[config.mk]
export PLATFORM = asap7
export DESIGN_NAME = xy_addr_gen
export DESIGN_NICKNAME = d
export VERILOG_FILES = /design/src/rtl/xy_addr_gen_pkg.sv /design/src/rtl/xy_addr_gen_axis_remap.sv /design/src/rtl/xy_addr_gen.sv
export SDC_FILE = /design/constraint.sdc
export NUM_CORES = 1
export LEC_CHECK = 0
export ABC_AREA = 1
export BUFFER_PORTS_ARGS = -buffer_cell BUFx2_ASAP7_75t_R
export CORE_ASPECT_RATIO = 0.9
export CORE_UTILIZATION = 50
export CORNER = BC
export CTS_BUF_LIST = BUFx4_ASAP7_75t_R BUFx8_ASAP7_75t_R
export CTS_CLUSTER_SIZE = 40
export DETAILED_ROUTE_END_ITERATION = 7
export PLACE_DENSITY = 0.78
export SLEW_MARGIN = 20
export SYNTH_ARGS = -nofsm -noshare
export SYNTH_HDL_FRONTEND = slang
export SYNTH_SLANG_ARGS = --single-unit
[constraint.sdc]
# times in ps, capacitances in fF
create_clock -name i_clk -period 410 [get_ports i_clk]
set_input_delay 82 -clock i_clk [delete_from_list [all_inputs] [get_ports i_clk]]
set_output_delay 82 -clock i_clk [all_outputs]
set_load 1 [all_outputs]
[src/rtl/xy_addr_gen_pkg.sv]
// Shared definitions for the 2-D source-address generator: FSM encoding,
// edge-mode constants and the default video base address.
package xy_addr_gen_pkg;

    // Request sequencing states (2-bit encoding)
    typedef enum logic [1:0] {
        IDLE  = 2'd0,
        REMAP = 2'd1,
        ADDR  = 2'd2,
        DONE  = 2'd3
    } state_t;

    // Out-of-frame resolution modes
    localparam logic EDGE_CLAMP = 1'b0;
    localparam logic EDGE_WRAP  = 1'b1;

    // Byte address of pixel (0,0) used by the compensation blocks
    localparam logic [31:0] VIDEO_BASE_ADDR = 32'h3FFE_A000;

endpackage : xy_addr_gen_pkg

[src/rtl/xy_addr_gen_axis_remap.sv]
// Single-axis source remap: saturates the signed offset to +/-(LIMIT-1),
// adds it to the counter, flags out-of-range results and resolves them by
// clamping or wrapping. Purely combinational; the parent registers outputs.
module axis_remap #(
    parameter int LIMIT = 640,
    parameter int OFF_W = 12
) (
    input  logic [10:0]      i_cnt,
    input  logic [OFF_W-1:0] i_off,
    input  logic             i_wrap,
    output logic [12:0]      o_src,
    output logic             o_oob
);

    // Working width for the saturation compare: wide enough for both the
    // offset and the 13-bit source sum.
    localparam int EW = (OFF_W > 12) ? OFF_W : 13;

    localparam logic signed [EW-1:0] LIM_M1_P = EW'(LIMIT - 1);
    localparam logic signed [EW-1:0] LIM_M1_N = EW'(-(LIMIT - 1));
    localparam logic signed [12:0]   LIM_S    = 13'(LIMIT);
    localparam logic signed [12:0]   LIM_M1_S = 13'(LIMIT - 1);

    logic signed [EW-1:0] off_ext_s;
    logic signed [EW-1:0] off_sat_s;
    logic signed [12:0]   src_s;
    logic                 below_s;
    logic                 above_s;
    logic signed [12:0]   rem_s;

    assign off_ext_s = EW'($signed(i_off));

    // Saturate the offset so a single correction step always suffices
    always_comb begin
        off_sat_s = off_ext_s;
        if (off_ext_s > LIM_M1_P) begin
            off_sat_s = LIM_M1_P;
        end else if (off_ext_s < LIM_M1_N) begin
            off_sat_s = LIM_M1_N;
        end else begin
            off_sat_s = off_ext_s;
        end
    end

    assign src_s   = $signed({2'b00, i_cnt}) + $signed(off_sat_s[12:0]);
    assign below_s = src_s[12];
    assign above_s = (!src_s[12]) && (src_s >= LIM_S);

    // Resolve an out-of-frame source by clamping to the edge or wrapping once
    always_comb begin
        rem_s = src_s;
        if (below_s) begin
            if (i_wrap) begin
                rem_s = src_s + LIM_S;
            end else begin
                rem_s = 13'sd0;
            end
        end else if (above_s) begin
            if (i_wrap) begin
                rem_s = src_s - LIM_S;
            end else begin
                rem_s = LIM_M1_S;
            end
        end else begin
            rem_s = src_s;
        end
    end

    assign o_src = rem_s;
    assign o_oob = below_s | above_s;

endmodule : axis_remap

[src/rtl/xy_addr_gen.sv]
// 2-D source-address generator: captures a request, remaps both axes
// against the visible frame, then forms the MPMC byte address with shifts.
// Fixed three-cycle latency from acceptance to the o_valid pulse.
module xy_addr_gen
    import xy_addr_gen_pkg::*;
#(
    parameter logic [31:0] BASE_ADDR       = VIDEO_BASE_ADDR,
    parameter int          LINE_PIXELS     = 1024,
    parameter int          BYTES_PER_PIXEL = 4,
    parameter int          FRAME_W         = 640,
    parameter int          FRAME_H         = 480,
    parameter int          OFF_W           = 12
) (
    input  logic             i_clk,
    input  logic             i_rst,
    input  logic             i_req,
    input  logic [10:0]      i_x_cnt,
    input  logic [10:0]      i_y_cnt,
    input  logic [OFF_W-1:0] i_x_off,
    input  logic [OFF_W-1:0] i_y_off,
    input  logic             i_edge_mode,
    output logic             o_ready,
    output logic             o_valid,
    output logic [31:0]      o_addr,
    output logic             o_oob
);

    localparam int LINE_SH = $clog2(LINE_PIXELS);
    localparam int PIX_SH  = $clog2(BYTES_PER_PIXEL);

    state_t state_r;
    state_t state_nxt_s;

    logic             accept_s;
    logic [10:0]      x_cnt_r;
    logic [10:0]      y_cnt_r;
    logic [OFF_W-1:0] x_off_r;
    logic [OFF_W-1:0] y_off_r;
    logic             edge_r;

    logic [12:0] src_x_s;
    logic [12:0] src_y_s;
    logic        oob_x_s;
    logic        oob_y_s;
    logic [12:0] src_x_r;
    logic [12:0] src_y_r;
    logic        oob_x_r;
    logic        oob_y_r;

    logic [31:0] pix_idx_s;
    logic [31:0] addr_s;

    logic        ready_r;
    logic        valid_r;
    logic [31:0] addr_r;
    logic        oob_r;

    assign accept_s = i_req & ready_r;

    // State register
    always_ff @(posedge i_clk) begin
        if (i_rst) begin
            state_r <= IDLE;
        end else begin
            state_r <= state_nxt_s;
        end
    end

    // Next-state logic; a request in DONE chains straight into REMAP
    always_comb begin
        state_nxt_s = state_r;
        case (state_r)
            IDLE: begin
                if (i_req) begin
                    state_nxt_s = REMAP;
                end else begin
                    state_nxt_s = IDLE;
                end
            end
            REMAP:   state_nxt_s = ADDR;
            ADDR:    state_nxt_s = DONE;
            DONE: begin
                if (i_req) begin
                    state_nxt_s = REMAP;
                end else begin
                    state_nxt_s = IDLE;
                end
            end
            default: state_nxt_s = IDLE;
        endcase
    end

    // Capture all request fields on acceptance; ignore inputs otherwise
    always_ff @(posedge i_clk) begin
        if (i_rst) begin
            x_cnt_r <= 11'd0;
            y_cnt_r <= 11'd0;
            x_off_r <= '0;
            y_off_r <= '0;
            edge_r  <= EDGE_CLAMP;
        end else if (accept_s) begin
            x_cnt_r <= i_x_cnt;
            y_cnt_r <= i_y_cnt;
            x_off_r <= i_x_off;
            y_off_r <= i_y_off;
            edge_r  <= i_edge_mode;
        end
    end

    axis_remap #(
        .LIMIT (FRAME_W),
        .OFF_W (OFF_W)
    ) u_remap_x (
        .i_cnt  (x_cnt_r),
        .i_off  (x_off_r),
        .i_wrap (edge_r == EDGE_WRAP),
        .o_src  (src_x_s),
        .o_oob  (oob_x_s)
    );

    axis_remap #(
        .LIMIT (FRAME_H),
        .OFF_W (OFF_W)
    ) u_remap_y (
        .i_cnt  (y_cnt_r),
        .i_off  (y_off_r),
        .i_wrap (edge_r == EDGE_WRAP),
        .o_src  (src_y_s),
        .o_oob  (oob_y_s)
    );

    // Register remapped coordinates at the end of REMAP
    always_ff @(posedge i_clk) begin
        if (i_rst) begin
            src_x_r <= 13'd0;
            src_y_r <= 13'd0;
            oob_x_r <= 1'b0;
            oob_y_r <= 1'b0;
        end else if (state_r == REMAP) begin
            src_x_r <= src_x_s;
            src_y_r <= src_y_s;
            oob_x_r <= oob_x_s;
            oob_y_r <= oob_y_s;
        end
    end

    // Address formation: stride and pixel size are powers of two, so shifts
    assign pix_idx_s = (32'(src_y_r) << LINE_SH) + 32'(src_x_r);
    assign addr_s    = BASE_ADDR + (pix_idx_s << PIX_SH);

    // Output registers: address/flag load at the end of ADDR and hold until the next DONE
    always_ff @(posedge i_clk) begin
        if (i_rst) begin
            ready_r <= 1'b1;
            valid_r <= 1'b0;
            addr_r  <= 32'd0;
            oob_r   <= 1'b0;
        end else begin
            ready_r <= (state_nxt_s == IDLE) || (state_nxt_s == DONE);
            valid_r <= (state_r == ADDR);
            if (state_r == ADDR) begin
                addr_r <= addr_s;
                oob_r  <= oob_x_r | oob_y_r;
            end
        end
    end

    assign o_ready = ready_r;
    assign o_valid = valid_r;
    assign o_addr  = addr_r;
    assign o_oob   = oob_r;

endmodule : xy_addr_gen

; ---- Yosys cells after proc, flatten, opt, wreduce, memory -nomap -nowiden
; Cells that the tools add are included.
[totals]
register_bits = 112
input_bits = 50
output_inout_bits = 35
wordCells = 58
[classes]
addsub = 8
magnitude_cmp = 6
n_eq_ne = 4
muxes = 14
bitwise_logic = 4
reduce_logical = 8
[ops]
columns = op, count
row1 = 13-bit two-way mux, 12
row2 = 30-bit by 26-bit adder with 31-bit output (first input constant), 1
row3 = 12-bit by 13-bit adder with 13-bit output, 2
row4 = 23-bit by 13-bit adder with 24-bit output, 1
row5 = 13-bit by 10-bit adder with 13-bit output (second input constant), 1
row6 = 13-bit by 11-bit adder with 13-bit output (second input constant), 1
row7 = 13-bit by 10-bit >= comparator with 1-bit output (second input constant), 1
row8 = 13-bit by 11-bit >= comparator with 1-bit output (second input constant), 1
row9 = 13-bit by 10-bit subtractor with 13-bit output (second input constant), 1
row10 = 13-bit by 11-bit subtractor with 13-bit output (second input constant), 1
row11 = 12-bit by 10-bit > comparator with 1-bit output (second input constant), 1
row12 = 12-bit by 11-bit > comparator with 1-bit output (second input constant), 1
row13 = 12-bit by 10-bit < comparator with 1-bit output (second input constant), 1
row14 = 12-bit by 11-bit < comparator with 1-bit output (second input constant), 1
row15 = 2-bit == test (second input constant), 3
row16 = 2-bit one-hot mux with 3 select lines, 1
row17 = 2-bit logical NOT, 2
row18 = 1-bit OR, 3
row19 = 2-bit by 1-bit == test with 1-bit output (second input constant), 1
row20 = 1-bit logical AND, 2
row21 = 1-bit logical NOT, 2
row22 = 2-bit OR reduction, 1
row23 = 1-bit AND, 1
row24 = 1-bit logical OR, 1
row25 = 1-bit two-way mux, 1

; ---- Depth between registers and ports, before layout
; Gate-level depths: netlist (run 1).
[logic_depth]
depth_word = 8
ltp_mapped = 21
depth_no_buf = 21

; ---- Cells and area by module
; Synthesis (run 1) repeated with hierarchy kept, for this count alone.
[unflattened]
cells_unflattened = 973
hier_area_um2 = 115.794
[modules_own_cells]
columns = module, instances, cells_each, area_each_um2, seq_area_each_um2
row1 = xy_addr_gen, 1, 494, 65.202, 30.618
row2 = axis_remap (u_remap_x), 1, 251, 26.579, 0.000
row3 = axis_remap (u_remap_y), 1, 228, 24.013, 0.000

; ---- Least setup slack after synthesis (run 1)
; Ideal clock, no wire load.
[synth_path]
path_kind = reg-to-reg
startpoint = register x_off_r[10]
endpoint = register src_x_r[0]
setup_ps = 14.8
arrival_ps = 357.0
required_time_ps = 395.2
path_slack_ps = 38.2
path_stages_with_launch = 20
n_path_buf = 0
synth_period_minus_slack_ps = 371.8
path_cell_list = DFFHQNx1 > INVx2 > AOI21x1 > NOR2x2 > INVx2 > NAND2x1 > NAND2x1 > INVx2 > FAx1 > INVx1 > OAI21x1 > OAI21x1 > AOI21x1 > OAI21x1 > AOI21x1 > XOR2x2 > NOR2x1 > NAND2x1 > AOI22x1 > AOI21x1
[synth_via]
elab_chain_len = 8
elab_cells_between_ends = 14
cone_classes = add/sub: 3 / order compare: 3 / mux: 6 / reduce/logical: 2
[synth_lines]
columns = element, line
row1 = "start, declared", xy_addr_gen.sv:37  ; logic [OFF_W-1:0] x_off_r;
row2 = "start signal, assigned", xy_addr_gen.sv:104  ; x_off_r <= i_x_off;
row3 = 12-bit by 11-bit < comparator with 1-bit output, xy_addr_gen_axis_remap.sv:38  ; end else if (off_ext_s < LIM_M1_N) begin
row4 = 13-bit two-way mux, xy_addr_gen_axis_remap.sv:38
row5 = 13-bit two-way mux (*), xy_addr_gen_axis_remap.sv:36  ; if (off_ext_s > LIM_M1_P) begin
row6 = 12-bit by 13-bit adder with 13-bit output (*), xy_addr_gen_axis_remap.sv:45  ; assign src_s = $signed({2'b00, i_cnt}) + $signed(off_sat_s[12:0]);
row7 = "13-bit by 11-bit subtractor with 13-bit output, or another cell as far along", xy_addr_gen_axis_remap.sv:60  ; rem_s = src_s - LIM_S;
row8 = 13-bit two-way mux or 1-bit logical AND (tied branches), "xy_addr_gen_axis_remap.sv:59, xy_addr_gen_axis_remap.sv:47"
row9 = 13-bit two-way mux, xy_addr_gen_axis_remap.sv:58  ; end else if (above_s) begin
row10 = 13-bit two-way mux (*), xy_addr_gen_axis_remap.sv:52  ; if (below_s) begin
row11 = "end signal, assigned", xy_addr_gen.sv:140  ; src_x_r <= src_x_s;
row12 = "end, declared", xy_addr_gen.sv:45  ; logic [12:0] src_x_r;
; Every way passes the cells marked *; elsewhere a longest branch is shown, timed or not.
; A chain may end at the register's enable or synchronous reset.

; ---- Final worst setup path (run 1)
[layout_path]
startpoint = register x_off_r[9]
endpoint = register src_x_r[3]
; The elaborated chain is that of the path after synthesis.

==> tab_implementation.tex, run 1 <==
\begin{tabular}{lr}
\hline
Metric & Value \\
\hline
\multicolumn{2}{l}{\textbf{Job}} \\
\quad MaxCap Viol Count & 0 \\
\multicolumn{2}{l}{\textbf{Clock tree}} \\
\quad Clock net sink count & 101 \\
\quad TritonCTS clock tree & built \\
\quad Largest buffer count on any clock path & 2 \\
\quad Cell at the root of the clock tree & BUFx4\_ASAP7\_75t\_R \\
\quad Total setup buffers inserted after CTS & 0 \\
\quad Clk slew on worst S/H paths & 21 ps \\
\quad Clock insertion delay at the later pin of the skew report & 51 ps \\
\quad Quantity of gates resized following cts & 0 \\
\quad Count of hold-fix buffers inserted at cts & 0 \\
\quad Number of buffers inserted during clock tree synthesis & 9 \\
\quad CTS H-Tree Depth & 3 \\
\multicolumn{2}{l}{\textbf{Critical path}} \\
\quad Critical Path Fanout Max & 7 \\
\quad Critical path type & reg2reg \\
\quad Capturing element type of the critical path & flip-flop \\
\quad Req. time, crit path & 448 ps \\
\quad Setup crit start kind & flip-flop \\
\quad Reg-to-reg endpoint & src\_x\_r[3] \\
\quad Worst Reg-to-Reg Cells & 18 \\
\quad Startpoint of the most critical register-to-register path & x\_off\_r[9] \\
\quad CP arrival & 418 ps \\
\quad Register-to-register setup slack & 30 ps \\
\multicolumn{2}{l}{\textbf{Pwr}} \\
\quad Sequential group share of total power & 0.379 \\
\quad Leakage component of the power & 66.27 nW \\
\quad Switching power & 467.3 uW \\
\quad Power Internal & 720.4 uW \\
\quad Share of power burned in the clock network & 0.165 \\
\quad Sw frac & 0.3934 \\
\quad Combinational power share & 0.456 \\
\quad Total Power Consumption & 1.188 mW \\
\quad Power per cell area & 11120 mW/mm\^{}2 \\
\quad Maximum resistive drop on vdd & 0.003307 V \\
\multicolumn{2}{l}{\textbf{Place}} \\
\quad Instance count after placement with tap cells included & 948 \\
\quad Routability-driven placement congestion ratio & 0.5464 \\
\quad Sum of net half-perimeters after detailed placement & 1281 microns \\
\quad Placed cell areas & 105.1 sq um \\
\quad Quantity of I/O buffers inserted on ports & 81 \\
\multicolumn{2}{l}{\textbf{Route}} \\
\quad Total vias in the final route & 6404 \\
\quad Remaining design rule violation count & 0 \\
\quad Ratio of routed vias to standard cells & 6.643 \\
\quad Number of optimization iterations in the first detailed-route pass & 4 \\
\quad Routed wirelength normalized by instance count & 1.645 microns \\
\quad DR iter-0 viols & 92 \\
\quad Routed wire length & 1586 microns \\
\quad Routed Antenna Nets & 0 \\
\multicolumn{2}{l}{\textbf{Final layout}} \\
\quad Post-Layout Inst Area & 106.8 sq um \\
\quad \# fillers & 1085 \\
\quad Layout Area Growth over Synthesis & 8.055\% \\
\quad Commonest cells after routing, fill and taps aside & 124 x NAND2x1\_ASAP7\_75t\_R, 101 x DFFHQNx1\_ASAP7\_75t\_R, 96 x INVx1\_ASAP7\_75t\_R \\
\quad Fin cells & 964 \\
\quad Layout cell share with drive strength beyond 1 & 0.3176 \\
\quad Final standard cell utilization of the core & 0.5476 \\
\quad Count of nets after finishing & 913 \\
\quad Number of antenna repair diodes & 0 \\
\quad Leading cell type in the layout, fill and taps excluded & NAND2x1\_ASAP7\_75t\_R \\
\multicolumn{2}{l}{\textbf{Logic synthesis}} \\
\quad Mean area per synthesized cell & 0.1235 sq um \\
\quad Async set or reset register ratio after synthesis & 0 \\
\quad Fraction of synthesized cell area taken by the top area cell type & 0.2980 \\
\quad Cell types occupying the most area after synthesis & DFFHQNx1\_ASAP7\_75t\_R 30\%, NAND2x1\_ASAP7\_75t\_R 11\%, AOI21x1\_ASAP7\_75t\_R 7.3\% \\
\quad Warnings, synthesis & 1 \\
\quad Dominant register cell in the synthesized netlist & DFFHQNx1\_ASAP7\_75t\_R \\
\quad Adder-Cell Fraction of Synth Area & 0.005458 \\
\quad Count of state elements after synthesis & 101 \\
\quad Cell area after technology mapping & 98.84 sq um \\
\quad Count of cell types in the netlist & 33 \\
\quad Synthesized instance count & 800 \\
\quad Post-synthesis compound-gate area fraction & 0.2837 \\
\quad XOR/XNOR share of the synthesized area & 0.09249 \\
\quad Post-synthesis share of cell area spent on and, or, nand and nor gates & 0.2366 \\
\quad Combinational family with the most area after synthesis & compound AO/OA/AOI/OAI gates \\
\quad Sequential area share after synthesis & 0.2980 \\
\quad Library cell with the largest summed area after synthesis & DFFHQNx1\_ASAP7\_75t\_R \\
\multicolumn{2}{l}{\textbf{Run status}} \\
\quad Result of the run & finished clean \\
\multicolumn{2}{l}{\textbf{Min path}} \\
\quad Hold WC Path Type & reg2reg \\
\quad Number of cells on the worst hold path & 1 \\
\quad Origin of the worst min-delay path & src\_x\_r[9] \\
\quad Worst-case hold path end point & o\_addr[11] \\
\multicolumn{2}{l}{\textbf{Timing}} \\
\quad RSZ-0062 raised after global routing & no \\
\quad Final critical path time including I/O delays and setup & 379.6 ps \\
\quad Worst-case clock skew & 3.960 ps \\
\quad Transition at the pin with the smallest max-transition slack & 139.2 ps \\
\quad Max Freq & 2.635 GHz \\
\quad Final sum of negative setup slack & 0 ps \\
\quad Worst max-slew margin expressed relative to the limit & 0.5649 \\
\quad Number of hold violations in the final report & 0 \\
\quad Final count of negative-setup-slack endpoints & 0 \\
\quad Pins Over Slew Limit & 0 \\
\quad Final clock period utilization by the worst path & 0.9258 \\
\multicolumn{2}{l}{\textbf{Floorplanning}} \\
\quad Die extent in x & 16.82 microns \\
\quad Initial cell density of the core & 0.5068 \\
\quad I/O pins & 85 \\
\quad Chip Height & 15.34 microns \\
\quad Row Count & 49 \\
\quad Area of the die & 258.0 sq um \\
\quad CORE AREA & 195.0 sq um \\
\multicolumn{2}{l}{\textbf{Global routing}} \\
\quad Vias in the first global route & 6052 \\
\quad Gr usage total & 0.07829 \\
\quad Maximum number of pins on one net before global-route repair & 88 \\
\quad Wire length of the first global-routing pass & 2693 microns \\
\quad Total congestion overflow & 0 \\
\hline
\end{tabular}
[cells in the mapped netlist (8+ instances only)]
library cell            n
NAND2x1_ASAP7_75t_R   125
DFFHQNx1_ASAP7_75t_R  101
INVx1_ASAP7_75t_R      96
AOI21x1_ASAP7_75t_R    62
NOR2x1_ASAP7_75t_R     61
OAI21x1_ASAP7_75t_R    50
OA211x2_ASAP7_75t_R    49
XOR2x2_ASAP7_75t_R     45
BUFx2_ASAP7_75t_R      33
AO21x1_ASAP7_75t_R     32
AND2x2_ASAP7_75t_R     17
OAI22x1_ASAP7_75t_R    15
OA21x2_ASAP7_75t_R     14
AND3x1_ASAP7_75t_R     12
XNOR2x2_ASAP7_75t_R    12
AO22x1_ASAP7_75t_R     11
NAND2x2_ASAP7_75t_R    10
INVx2_ASAP7_75t_R       9
AOI22x1_ASAP7_75t_R     8
[sequential cells by signal, summed over array words and instances (netlist names), 2 cells and up]
signal and flops:
y_off_r 12, x_cnt_r 11, state_r 2, src_x_r 11, o_addr 25, y_cnt_r 11, x_off_r 12, src_y_r 11
[worst max-delay path, cell delays in order (launching register included)]
cell and delay (ps):
DFFHQNx1_ASAP7_75t_R 54, INVx2_ASAP7_75t_R 15, AO21x1_ASAP7_75t_R 25, INVx1_ASAP7_75t_R 14
NAND2x2_ASAP7_75t_R 12, NAND2x1_ASAP7_75t_R 19, INVx2_ASAP7_75t_R 12, FAx1_ASAP7_75t_R 26
INVx1_ASAP7_75t_R 18, OAI21x1_ASAP7_75t_R 9, OAI21x1_ASAP7_75t_R 11, AOI21x1_ASAP7_75t_R 14
OAI21x1_ASAP7_75t_R 15, AOI21x1_ASAP7_75t_R 12, XOR2x2_ASAP7_75t_R 33, NOR2x1_ASAP7_75t_R 17
NAND2x1_ASAP7_75t_R 33, AOI22x1_ASAP7_75t_R 15, AOI21x1_ASAP7_75t_R 10
[layout make-up]
class / instances / area, sq um / share of cell area
inverter: 106 / 4.841 / 0.04532
tap: 98 / 2.858 / 0.02676
multi-input combinational: 551 / 61.16 / 0.5727
clock inverter: 6 / 0.6707 / 0.006280
tie: 3 / 0.1312 / 0.001229
sequential: 101 / 29.45 / 0.2758
clock buffer: 10 / 1.021 / 0.009556
timing repair buffer: 89 / 6.663 / 0.06239
[cells by family after synthesis]
logic type                 Yosys count
xor gates and xnor gates            57
DFF                                101
buffers and inverters              147
and+or+nand+nor                    248
AOI/OAI and AO/OA                  243
other                                1
adders and majority gates            3
[per-layer routing]
layer / routed length (microns) / track usage / up-vias
M7: 0 / 0 / -
M6: 0 / 0 / 0
M5: 31 / 0.01727 / 0
M4: 147 / 0.02946 / 32
M3: 697 / 0.1401 / 265
M2: 709 / 0.1960 / 3381
M1: - / - / 2726
[per-stage QoR]
stage,setup slack (ps),hold slack (ps)
floorplan,38.23,32.65
global placement,41.52,33.42
detailed placement,34.98,33.39
CTS,28.98,32.67
global route,10.47,34.05
finish,30.43,33.24
[worst max path at each step]
stage,slack [ps],from,endpoint,cells past startpoint
after floorplan,38,x_off_r[10],src_x_r[0],19
after global placement,42,x_off_r[10],src_x_r[10],19
after detailed placement,35,x_off_r[8],src_x_r[10],20
after CTS,29,x_off_r[8],src_x_r[3],19
after global routing,10,x_off_r[8],src_x_r[4],19
final,30,x_off_r[9],src_x_r[3],18
[power by group through the flow]
stage	combinational, mW	sequential, mW	clock [mW]
2_1_floorplan	0.500	0.458	0
3_3_place_gp	0.539	0.465	0
5_1_grt	0.569	0.453	0.208
4_1_cts	0.544	0.451	0.199
3_5_place_dp	0.543	0.465	0
6_report	0.541	0.451	0.196
No activity file was read; power rests on OpenSTA's default activity.
==> inputs of run 2 (changes only) <==
clock period = 430 ps   (was 410 ps; I/O delays follow)
==> run 2 against run 1 <==
Effect of this change: register-to-register slack worse by 5 ps; fmax shrank 6.2%; first-iteration DRC count is 13% lower; final cell count decreased by 0.52%; core utilization decreased by 0.16 points; clock skew decreased by 0.31 ps; sequential share of layout area up 0.083 points; routed wire length shrank 1.7%; combinational power is 5.4% lower; total power decreased by 2.5%.
==> tab_implementation.tex, run 2 (synthesized netlist as in run 1, its figures left out) <==
\begin{tabular}{lr}
\hline
Metric & Value \\
\hline
\multicolumn{2}{l}{\textbf{Place}} \\
\quad Quantity of I/O buffers inserted on ports & 81 \\
\quad Placed cell areas & 104.7 sq um \\
\quad Sum of net half-perimeters after detailed placement & 1243 microns \\
\quad Post-placement worst setup slack & 32.03 ps \\
\quad Routability-driven placement congestion ratio & 0.5504 \\
\multicolumn{2}{l}{\textbf{Critical path}} \\
\quad CP arrival & 442 ps \\
\quad Req. time, crit path & 467 ps \\
\quad Worst Reg-to-Reg Cells & 18 \\
\quad Critical Path Fanout Max & 7 \\
\quad Critical path type & reg2reg \\
\quad Setup crit start kind & flip-flop \\
\quad Capturing element type of the critical path & flip-flop \\
\multicolumn{2}{l}{\textbf{Clock tree}} \\
\quad Largest buffer count on any clock path & 2 \\
\quad Clk slew on worst S/H paths & 23 ps \\
\quad Total setup buffers inserted after CTS & 0 \\
\quad Clock net sink count & 101 \\
\quad Count of hold-fix buffers inserted at cts & 0 \\
\quad Quantity of gates resized following cts & 0 \\
\quad TritonCTS clock tree & built \\
\quad Clock insertion delay at the later pin of the skew report & 51 ps \\
\quad Number of buffers inserted during clock tree synthesis & 9 \\
\quad CTS H-Tree Depth & 3 \\
\quad Cell at the root of the clock tree & BUFx4\_ASAP7\_75t\_R \\
\multicolumn{2}{l}{\textbf{Timing}} \\
\quad Max Freq & 2.471 GHz \\
\quad Worst-case clock skew & 3.651 ps \\
\quad Final clock period utilization by the worst path & 0.9411 \\
\quad Pins Over Slew Limit & 0 \\
\quad Final sum of negative setup slack & 0 ps \\
\quad Transition at the pin with the smallest max-transition slack & 176.5 ps \\
\quad Worst max-slew margin expressed relative to the limit & 0.4483 \\
\quad RSZ-0062 raised after global routing & no \\
\quad Post-route setup slack & 25.33 ps \\
\quad Final critical path time including I/O delays and setup & 404.7 ps \\
\quad Final count of negative-setup-slack endpoints & 0 \\
\quad Number of hold violations in the final report & 0 \\
\multicolumn{2}{l}{\textbf{Final layout}} \\
\quad Layout cell share with drive strength beyond 1 & 0.3136 \\
\quad Number of antenna repair diodes & 0 \\
\quad Largest register FFs & 25 \\
\quad Final standard cell utilization of the core & 0.5459 \\
\quad Post-Layout Inst Area & 106.5 sq um \\
\quad Commonest cells after routing, fill and taps aside & 124 x NAND2x1\_ASAP7\_75t\_R, 101 x DFFHQNx1\_ASAP7\_75t\_R, 96 x INVx1\_ASAP7\_75t\_R \\
\quad Count of nets after finishing & 908 \\
\quad \# fillers & 1070 \\
\quad Layout Area Growth over Synthesis & 7.730\% \\
\quad Leading cell type in the layout, fill and taps excluded & NAND2x1\_ASAP7\_75t\_R \\
\multicolumn{2}{l}{\textbf{Global routing}} \\
\quad Maximum number of pins on one net before global-route repair & 95 \\
\quad Vias in the first global route & 5767 \\
\quad Wire length of the first global-routing pass & 2624 microns \\
\quad Total congestion overflow & 0 \\
\quad Gr usage total & 0.07629 \\
\multicolumn{2}{l}{\textbf{Route}} \\
\quad Number of optimization iterations in the first detailed-route pass & 2 \\
\quad Routed wirelength normalized by instance count & 1.626 microns \\
\quad Total vias in the final route & 6434 \\
\quad Routed Antenna Nets & 0 \\
\quad Ratio of routed vias to standard cells & 6.709 \\
\quad DR iter-0 viols & 80 \\
\quad Remaining design rule violation count & 0 \\
\quad Routed wire length & 1559 microns \\
\multicolumn{2}{l}{\textbf{Pwr}} \\
\quad Total Power Consumption & 1.158 mW \\
\quad Power per cell area & 10870 mW/mm\^{}2 \\
\quad Leakage component of the power & 66.11 nW \\
\quad Maximum resistive drop on vdd & 0.002634 V \\
\multicolumn{2}{l}{\textbf{Floorplanning}} \\
\quad CORE AREA & 195.0 sq um \\
\quad Initial cell density of the core & 0.5068 \\
\quad Row Count & 49 \\
\quad Chip Height & 15.34 microns \\
\quad Die extent in x & 16.82 microns \\
\quad I/O pins & 85 \\
\quad Area of the die & 258.0 sq um \\
\multicolumn{2}{l}{\textbf{Min path}} \\
\quad Number of cells on the worst hold path & 1 \\
\quad Hold WC Path Type & reg2reg \\
\multicolumn{2}{l}{\textbf{Run status}} \\
\quad Result of the run & finished clean \\
\multicolumn{2}{l}{\textbf{Job}} \\
\quad MaxCap Viol Count & 0 \\
\hline
\end{tabular}
==> run 2: changes by cell type in the layout (fill, tap and decap cells not counted) <==
cell | before | now
CKINVDCx6p67_ASAP7_75t_R | 1 | 0
INVx2_ASAP7_75t_R | 12 | 10
BUFx4_ASAP7_75t_R | 10 | 9
BUFx3_ASAP7_75t_R | 7 | 2
INVx3_ASAP7_75t_R | 2 | 1
BUFx8_ASAP7_75t_R | 0 | 3
INVx6_ASAP7_75t_R | 1 | 3
==> run 2: metrics by stage <==
| stage | std cells | hold slack (ps) |
|---|---|---|
| finish | 959 | 31.72 |
| global route | 959 | 34.46 |
| CTS | 959 | 32.09 |
| detailed placement | 943 | 33.37 |
| global placement | 943 | 33.39 |
| floorplan | 802 | 32.65 |
==> run 2: path summary, 6_finish.rpt <==
path | slack, ps | to | from
setup / recovery | 25 | src_x_r[3] | x_off_r[9]
hold / removal | 32 | o_addr[4] | src_x_r[2]
setup reg to reg | 25 | src_x_r[3] | x_off_r[9]
hold reg to reg | 32 | o_addr[4] | src_x_r[2]
==> run 2: routing by layer <==
metal,routed length [microns],vias up,GRT usage,part of all wire
M4,129,34,0.02870,0.083
M2,726,3439,0.1958,0.47
M7,0,-,0,0
M6,0,0,0,0
M5,26,0,0.01630,0.017
M1,-,2716,-,-
M3,675,245,0.1330,0.43
==> run 2: where the power goes <==
group | switching, mW | internal (mW)
logic | 0.285 | 0.227
registers | 0.0362 | 0.396
clock network | 0.126 | 0.0881
total | 0.446 | 0.711
==> run 2: final cells by class <==
class,instances,area (sq um),share of cell area
clock buffer,12,1.443,0.01356
clock inverter,4,0.3645,0.003423
inverter,106,4.841,0.04546
multi-input combinational,551,61.16,0.5744
sequential,101,29.45,0.2766
tap,98,2.858,0.02684
tie,3,0.1312,0.001232
timing repair buffer,84,6.226,0.05847
==> run 2: worst max-delay path, cell delays in order, from the launching register on <==
cell	delay (ps)
DFFHQNx1_ASAP7_75t_R	53
INVx2_ASAP7_75t_R	17
AO21x1_ASAP7_75t_R	36
INVx1_ASAP7_75t_R	17
NAND2x2_ASAP7_75t_R	19
NAND2x1_ASAP7_75t_R	17
INVx2_ASAP7_75t_R	13
FAx1_ASAP7_75t_R	21
INVx1_ASAP7_75t_R	19
OAI21x1_ASAP7_75t_R	12
OAI21x1_ASAP7_75t_R	14
AOI21x1_ASAP7_75t_R	12
OAI21x1_ASAP7_75t_R	17
AOI21x1_ASAP7_75t_R	10
XOR2x2_ASAP7_75t_R	33
NOR2x1_ASAP7_75t_R	17
NAND2x1_ASAP7_75t_R	32
AOI22x1_ASAP7_75t_R	17
AOI21x1_ASAP7_75t_R	12
